$ cat src/rtl/evm_ballot_controller.sv
// EVM session controller: round-robin booth arbiter, one-vote-per-voter tally store and sequential winner scan.
// Define EVM_REJECT_CODE_EN to add booth_reject_code (01 duplicate voter, 10 invalid candidate, 11 polls closed).
module evm_ballot_controller #(
  parameter int NUM_BOOTHS = 2,
  parameter int VOTER_W    = 4,
  parameter int CAND_W     = 4,
  parameter int NUM_CAND   = 4,
  parameter int CNT_W      = 8
) (
  input  logic                          clk,
  input  logic                          rst_n,
  input  logic                          open_polls,
  input  logic                          close_polls,
  input  logic [NUM_BOOTHS-1:0]         booth_req,
  input  logic [NUM_BOOTHS*VOTER_W-1:0] booth_voter_id,
  input  logic [NUM_BOOTHS*CAND_W-1:0]  booth_candidate,
  output logic [NUM_BOOTHS-1:0]         booth_ack,
  output logic [NUM_BOOTHS-1:0]         booth_reject,
  output logic                          polls_open,
  output logic                          result_valid,
  output logic [CAND_W-1:0]             winner,
  output logic [CNT_W-1:0]              winner_votes,
  output logic                          tie,
  output logic [CNT_W-1:0]              total_votes
`ifdef EVM_REJECT_CODE_EN
  ,
  output logic [2*NUM_BOOTHS-1:0]       booth_reject_code
`endif
);

  localparam int PTR_W      = (NUM_BOOTHS > 1) ? $clog2(NUM_BOOTHS) : 1;
  localparam int NUM_VOTERS = 2 ** VOTER_W;
  localparam logic [PTR_W-1:0]  LAST_BOOTH = PTR_W'(NUM_BOOTHS - 1);
  localparam logic [CAND_W-1:0] LAST_CAND  = CAND_W'(NUM_CAND - 1);
  localparam logic [CAND_W:0]   CAND_LIMIT = (CAND_W + 1)'(NUM_CAND);

  typedef enum logic [1:0] {
    S_IDLE,
    S_OPEN,
    S_TALLY,
    S_DONE
  } state_e;

  state_e                  state_q, state_d;
  logic [PTR_W-1:0]        ptr_q, ptr_d;
  logic [NUM_BOOTHS-1:0]   mask_q, mask_d;
  logic [NUM_BOOTHS-1:0]   ack_q, ack_d;
  logic [NUM_BOOTHS-1:0]   rej_q, rej_d;
  logic [NUM_VOTERS-1:0]   voted_q, voted_d;
  logic [CNT_W-1:0]        tally_q [NUM_CAND];
  logic [CNT_W-1:0]        tally_d [NUM_CAND];
  logic [CNT_W-1:0]        total_q, total_d;
  logic [CAND_W-1:0]       scan_q, scan_d;
  logic [CAND_W-1:0]       winner_q, winner_d;
  logic [CNT_W-1:0]        win_votes_q, win_votes_d;
  logic                    tie_q, tie_d;
  logic                    polls_open_q, polls_open_d;
  logic                    valid_q, valid_d;
`ifdef EVM_REJECT_CODE_EN
  logic [2*NUM_BOOTHS-1:0] code_q, code_d;
`endif

  logic [NUM_BOOTHS-1:0]   elig;
  logic                    hi_hit, lo_hit, gnt_vld;
  logic [PTR_W-1:0]        hi_idx, lo_idx, gnt_idx;
  logic [NUM_BOOTHS-1:0]   gnt_oh;
  logic [VOTER_W-1:0]      sel_voter;
  logic [CAND_W-1:0]       sel_cand;
  logic                    is_open, cand_ok, dup, accept, reject;
  logic [CNT_W-1:0]        scan_val;

  // NOTE: every always_comb output gets a default before any branch, so no path can infer a latch.
  always_comb begin
    // Round robin: prefer the lowest eligible booth at or above ptr_q, else wrap to the lowest overall.
    elig   = booth_req & ~mask_q;
    hi_hit = 1'b0;
    lo_hit = 1'b0;
    hi_idx = '0;
    lo_idx = '0;
    for (int j = NUM_BOOTHS - 1; j >= 0; j--) begin
      if (elig[j]) begin
        lo_hit = 1'b1;
        lo_idx = PTR_W'(j);
        if (PTR_W'(j) >= ptr_q) begin
          hi_hit = 1'b1;
          hi_idx = PTR_W'(j);
        end
      end
    end
    gnt_vld = lo_hit;
    gnt_idx = hi_hit ? hi_idx : lo_idx;

    gnt_oh    = '0;
    sel_voter = '0;
    sel_cand  = '0;
    for (int j = 0; j < NUM_BOOTHS; j++) begin
      if (gnt_vld && (gnt_idx == PTR_W'(j))) begin
        gnt_oh[j] = 1'b1;
        sel_voter = booth_voter_id[j*VOTER_W +: VOTER_W];
        sel_cand  = booth_candidate[j*CAND_W +: CAND_W];
      end
    end

    is_open = (state_q == S_OPEN) && !close_polls;
    cand_ok = {1'b0, sel_cand} < CAND_LIMIT;
    dup     = voted_q[sel_voter];
    accept  = gnt_vld && is_open && cand_ok && !dup;
    reject  = gnt_vld && !accept;

    ack_d  = accept ? gnt_oh : '0;
    rej_d  = reject ? gnt_oh : '0;
    mask_d = gnt_oh;
    ptr_d  = ptr_q;
    if (gnt_vld) begin
      ptr_d = (gnt_idx == LAST_BOOTH) ? '0 : gnt_idx + PTR_W'(1);
    end

`ifdef EVM_REJECT_CODE_EN
    code_d = '0;
    for (int j = 0; j < NUM_BOOTHS; j++) begin
      if (reject && gnt_oh[j]) begin
        code_d[2*j +: 2] = !is_open ? 2'b11 : (!cand_ok ? 2'b10 : 2'b01);
      end
    end
`endif

    scan_val = '0;
    for (int c = 0; c < NUM_CAND; c++) begin
      if (CAND_W'(c) == scan_q) scan_val = tally_q[c];
    end

    state_d     = state_q;
    voted_d     = voted_q;
    tally_d     = tally_q;
    total_d     = total_q;
    scan_d      = scan_q;
    winner_d    = winner_q;
    win_votes_d = win_votes_q;
    tie_d       = tie_q;

    unique case (state_q)
      S_IDLE, S_DONE: begin
        if (open_polls) begin
          state_d     = S_OPEN;
          voted_d     = '0;
          tally_d     = '{default: '0};
          total_d     = '0;
          winner_d    = '0;
          win_votes_d = '0;
          tie_d       = 1'b0;
        end
      end
      S_OPEN: begin
        if (close_polls) begin
          state_d = S_TALLY;
          scan_d  = '0;
        end
      end
      S_TALLY: begin
        if (scan_q == '0) begin
          winner_d    = '0;
          win_votes_d = scan_val;
          tie_d       = 1'b0;
        end else if (scan_val > win_votes_q) begin
          winner_d    = scan_q;
          win_votes_d = scan_val;
          tie_d       = 1'b0;
        end else if (scan_val == win_votes_q) begin
          tie_d = 1'b1;
        end
        if (scan_q == LAST_CAND) state_d = S_DONE;
        else                     scan_d  = scan_q + CAND_W'(1);
      end
      default: state_d = S_IDLE;
    endcase

    // Votes are only accepted in OPEN, where no session clear can be pending.
    if (accept) begin
      voted_d[sel_voter] = 1'b1;
      for (int c = 0; c < NUM_CAND; c++) begin
        if ((CAND_W'(c) == sel_cand) && (tally_q[c] != '1)) tally_d[c] = tally_q[c] + CNT_W'(1);
      end
      if (total_q != '1) total_d = total_q + CNT_W'(1);
    end

    polls_open_d = (state_d == S_OPEN);
    valid_d      = (state_d == S_DONE);
  end

  // NOTE: sequential state uses non-blocking assignments only, so every flop samples pre-edge values.
  always_ff @(posedge clk or negedge rst_n) begin
    if (!rst_n) begin
      state_q      <= S_IDLE;
      ptr_q        <= '0;
      mask_q       <= '0;
      ack_q        <= '0;
      rej_q        <= '0;
      // NOTE: tallies and the voted bitmap are plain flops, so they can be (and must be) cleared by reset.
      voted_q      <= '0;
      tally_q      <= '{default: '0};
      total_q      <= '0;
      scan_q       <= '0;
      winner_q     <= '0;
      win_votes_q  <= '0;
      tie_q        <= 1'b0;
      polls_open_q <= 1'b0;
      valid_q      <= 1'b0;
`ifdef EVM_REJECT_CODE_EN
      code_q       <= '0;
`endif
    end else begin
      state_q      <= state_d;
      ptr_q        <= ptr_d;
      mask_q       <= mask_d;
      ack_q        <= ack_d;
      rej_q        <= rej_d;
      voted_q      <= voted_d;
      tally_q      <= tally_d;
      total_q      <= total_d;
      scan_q       <= scan_d;
      winner_q     <= winner_d;
      win_votes_q  <= win_votes_d;
      tie_q        <= tie_d;
      polls_open_q <= polls_open_d;
      valid_q      <= valid_d;
`ifdef EVM_REJECT_CODE_EN
      code_q       <= code_d;
`endif
    end
  end

  assign booth_ack    = ack_q;
  assign booth_reject = rej_q;
  assign polls_open   = polls_open_q;
  assign result_valid = valid_q;
  assign winner       = winner_q;
  assign winner_votes = win_votes_q;
  assign tie          = tie_q;
  assign total_votes  = total_q;
`ifdef EVM_REJECT_CODE_EN
  assign booth_reject_code = code_q;
`endif

endmodule
$ cat config.mk
export PLATFORM = ihp-sg13g2
export DESIGN_NAME = evm_ballot_controller
export DESIGN_NICKNAME = d
export VERILOG_FILES = /design/src/rtl/evm_ballot_controller.sv
export SDC_FILE = /design/constraint.sdc
export NUM_CORES = 1
export LEC_CHECK = 0
export ABC_AREA = 1
export BUFFER_PORTS_ARGS = -buffer_cell sg13g2_buf_1
export CAP_MARGIN = 20
export CELL_PAD_IN_SITES_DETAIL_PLACEMENT = 1
export CELL_PAD_IN_SITES_GLOBAL_PLACEMENT = 2
export CORE_MARGIN = 24
export CORE_UTILIZATION = 37
export CTS_CLUSTER_SIZE = 4
export DETAILED_ROUTE_END_ITERATION = 8
export PLACE_DENSITY_LB_ADDON = 0.15
export SYNTH_ARGS = -nofsm -noshare
export SYNTH_HDL_FRONTEND = slang
export SYNTH_SLANG_ARGS = --single-unit
$ cat constraint.sdc
create_clock -name clk -period 1.9 [get_ports clk]
set_input_delay 0.19 -clock clk [delete_from_list [all_inputs] [get_ports clk]]
set_output_delay 0.19 -clock clk [all_outputs]
set_load 0.01 [all_outputs]
==> metrics.yaml <==
grt_pass1_vias: 4969
num_io_pins: 49
insertion_delay_ns: 0.31
setup_viol: 0
tightest_slew_ns: 0.323
dr.pass1.iters: 4
yosys_warnings: 1
status: "finished with violations"
htreeDepth: 4
ys_seq_area_share_pct: 45.3
syn_to_final_growth_pct: 22.2
fp.dieW_microns: 205
p_int_uw: 4410
clkTransAtPathRegs_ns: 0.03
worst_clock_skew_ns: 0.0110
placedCellCount: 801
r2r-start: "ptr_q"
fill_cells: 1749
clock_path_buffers: 2
nets: 863
maxCapViolCount: 0
grt_max_degree: 17
syn_area_sq_um: 9090
dieHeight_microns: 205
ys_seq_elements: 84
avgSynthCellArea_sq_um: 13.0
wirelength_microns: 20800
synthDistinctLibCells: 27
p_sw_share_pct: 25.1
r2r-end: "tally_q[6]"
p_seq_share_pct: 46.0
startpoint_type: "register"
drv_fanout: 1
hold_class: "in2reg"
layout_common_cells: "175 x nand2_1, 114 x buf_1, 94 x inv_1, 82 x dfrbpq_1, 76 x nor2_1"
drt_iter0_drc: 210
crit_end: "tally_q[6]"
p_comb_share_pct: 22.1
powerDensity_nw_per_um2: 530
required_ns: 2.09
fin_crit_sh_pct: 95.0
grt.overflow.total: 0
rsz0062_at_grt: "yes"
row_count: 40
antenna_found_initial: 0
numCtsBuffers: 17
place_area_sq_um: 9810
worst-r2r-setup-slack_ns: 0.09
clockPowerShare_pct: 31.9
dieArea_sq_um: 41900
tap_cells: 0
fmax_mhz: 554
grtUsageTotal_pct: 6.75
cp_max_fo: 7
synth.net_count: 721
vias: 4773
cp-end-kind: "register"
critPathSlowestCell: "dfrbpq_1"
leakage_uw: 0.753
synth-main-ff-cell: "dfrbpq_1"
coreArea_sq_um: 23700
criticalPathCategory: "reg2reg"
routedWlPerCell_microns: 24.5
stdcell_count: 851
slowest_delay_ns: 0.19
holdBufCountCts: 0
layout-drive-gt1-share_pct: 14.7
arrival_ns: 1.99
detail_route.vias_per_cell: 5.61
ir_drop_v: 0.0141
p_total_uw: 5890
dp_hpwl_microns: 16600
hp-start: "close_polls"
hold_violations: 0
crit_chain: "nor3_2 > nor2b_2 > nor2_2 > nand2_1 > o21ai_1 > buf_2 > nor2_2 > nand2_1 > nand2_1 > nor2_2 > nor2_2 > nor2b_2 > nand3_1 > buf_4 > nor2b_2 > buf_2 > nand2b_1 > nand2_1"
cts_sinks: 84
cts_root_buffer: "buf_8"
slew-limit-headroom_pct: 87.1
place.gp.congestion: 0.490
syn_inst: 699
drc_errors: 0
r2r_cells: 18
place.port_buffers: 48
grt_pass1_wl_microns: 32700
postRouteAntennaNets: 0
fin_crit_ns: 1.81
start_util_pct: 38.4
drv_slew: 0
violations: "fanout limit"
stdcell_area_sq_um: 11100
final_common_cell: "nand2_1"
switchingPower_uw: 1480
n_antenna_cell: 0
cp-startpoint: "ptr_q"
cts_tree: "built"
state kept, by name, summed over array words and instances, names as in the netlist, 2 cells and up:
signal,count
tally_q,32
voted_q,16
total_votes,8
winner_votes,8
scan_q,4
winner,4
booth_ack,2
booth_reject,2
mask_q,2
state_q,2
worst min-delay path by stage:
stage	to	slack (ns)	cells past startpoint
3_5_place_dp	winner[3]	0.27	1
6_report	scan_q[3]	0.13	4
2_1_floorplan	voted_q[11]	0.27	2
4_1_cts	scan_q[3]	0.11	4
5_1_grt	scan_q[3]	0.13	4
3_3_place_gp	winner[2]	0.27	1
layer usage:
metal   wire (microns)  global-route usage (%)  up-vias
Metal5               0                       0        -
Metal4             337                   0.283        0
Metal3            7950                    9.48       49
Metal2           12500                    18.2     2153
Metal1               -                       -     2571
repair_timing:
action                                  4_1_cts  5_1_grt
endpoints found under the setup margin       13       62
pin swaps                                     1       26
gates resized for setup                       3       67
setup buffers                                 1       22
hold endpoints to repair                      0        0
logic make-up (layout without fill, tap and decap cells):
group	count (synthesis)	count (layout)	synth area share, %
simple gates	423	423	37.5
buf+inv	110	262	8.56
compound gates	78	78	8.06
xor+xnor	4	4	0.638
flops	84	84	45.3
per-stage QoR:
step / utilization (%) / TNS (ns) / hold WS [ns] / setup slack (ns)
2_1_floorplan: - / 0 / 0.266 / 0.239
3_3_place_gp: 41.4 / 0 / 0.266 / 0.00221
3_5_place_dp: 41.4 / -0.966 / 0.266 / -0.0715
4_1_cts: 45.0 / 0 / 0.113 / 0.00303
5_1_grt: 47.0 / -1.12 / 0.134 / -0.0655
6_report: 47.0 / 0 / 0.132 / 0.0944
power groups by stage:
stage	clock network [uW]	logic, uW	registers [uW]
5_1_grt	1990	1450	2720
2_1_floorplan	0	663	2720
4_1_cts	1920	1100	2710
6_report	1880	1300	2710
3_5_place_dp	0	1080	2730
3_3_place_gp	0	1050	2720
Yosys cell counts, types with 6 or more instances:
master | n | area, sq um
inv_1 | 83 | 452
nand2_1 | 204 | 1480
a21oi_1 | 22 | 200
buf_1 | 8 | 58.1
nor2b_1 | 10 | 90.7
dfrbpq_1 | 84 | 4120
buf_2 | 7 | 63.5
nor2_1 | 83 | 602
nor3_1 | 13 | 118
nand2b_1 | 6 | 54.4
o21ai_1 | 45 | 408
nor2_2 | 14 | 152
a22oi_1 | 9 | 97.6
nand3_1 | 67 | 608
critical path: cells and delay by family, from the launching register on:
family / cells / cell delay (ns)
buffers and inverters: 3 / 0.38
AND/OR/NAND/NOR: 14 / 1.09
AO/OA/AOI/OAI: 1 / 0.05
flip-flops: 1 / 0.19
layout make-up:
type | count | area [sq um] | area share [%]
Multi-Input combinational cell | 505 | 4390 | 39.5
Sequential cell | 84 | 4120 | 37.1
Timing Repair Buffer | 148 | 1320 | 11.9
Clock buffer | 17 | 749 | 6.75
Inverter | 85 | 468 | 4.21
Clock inverter | 12 | 65.3 | 0.588
No activity file was read; power rests on OpenSTA's default activity.
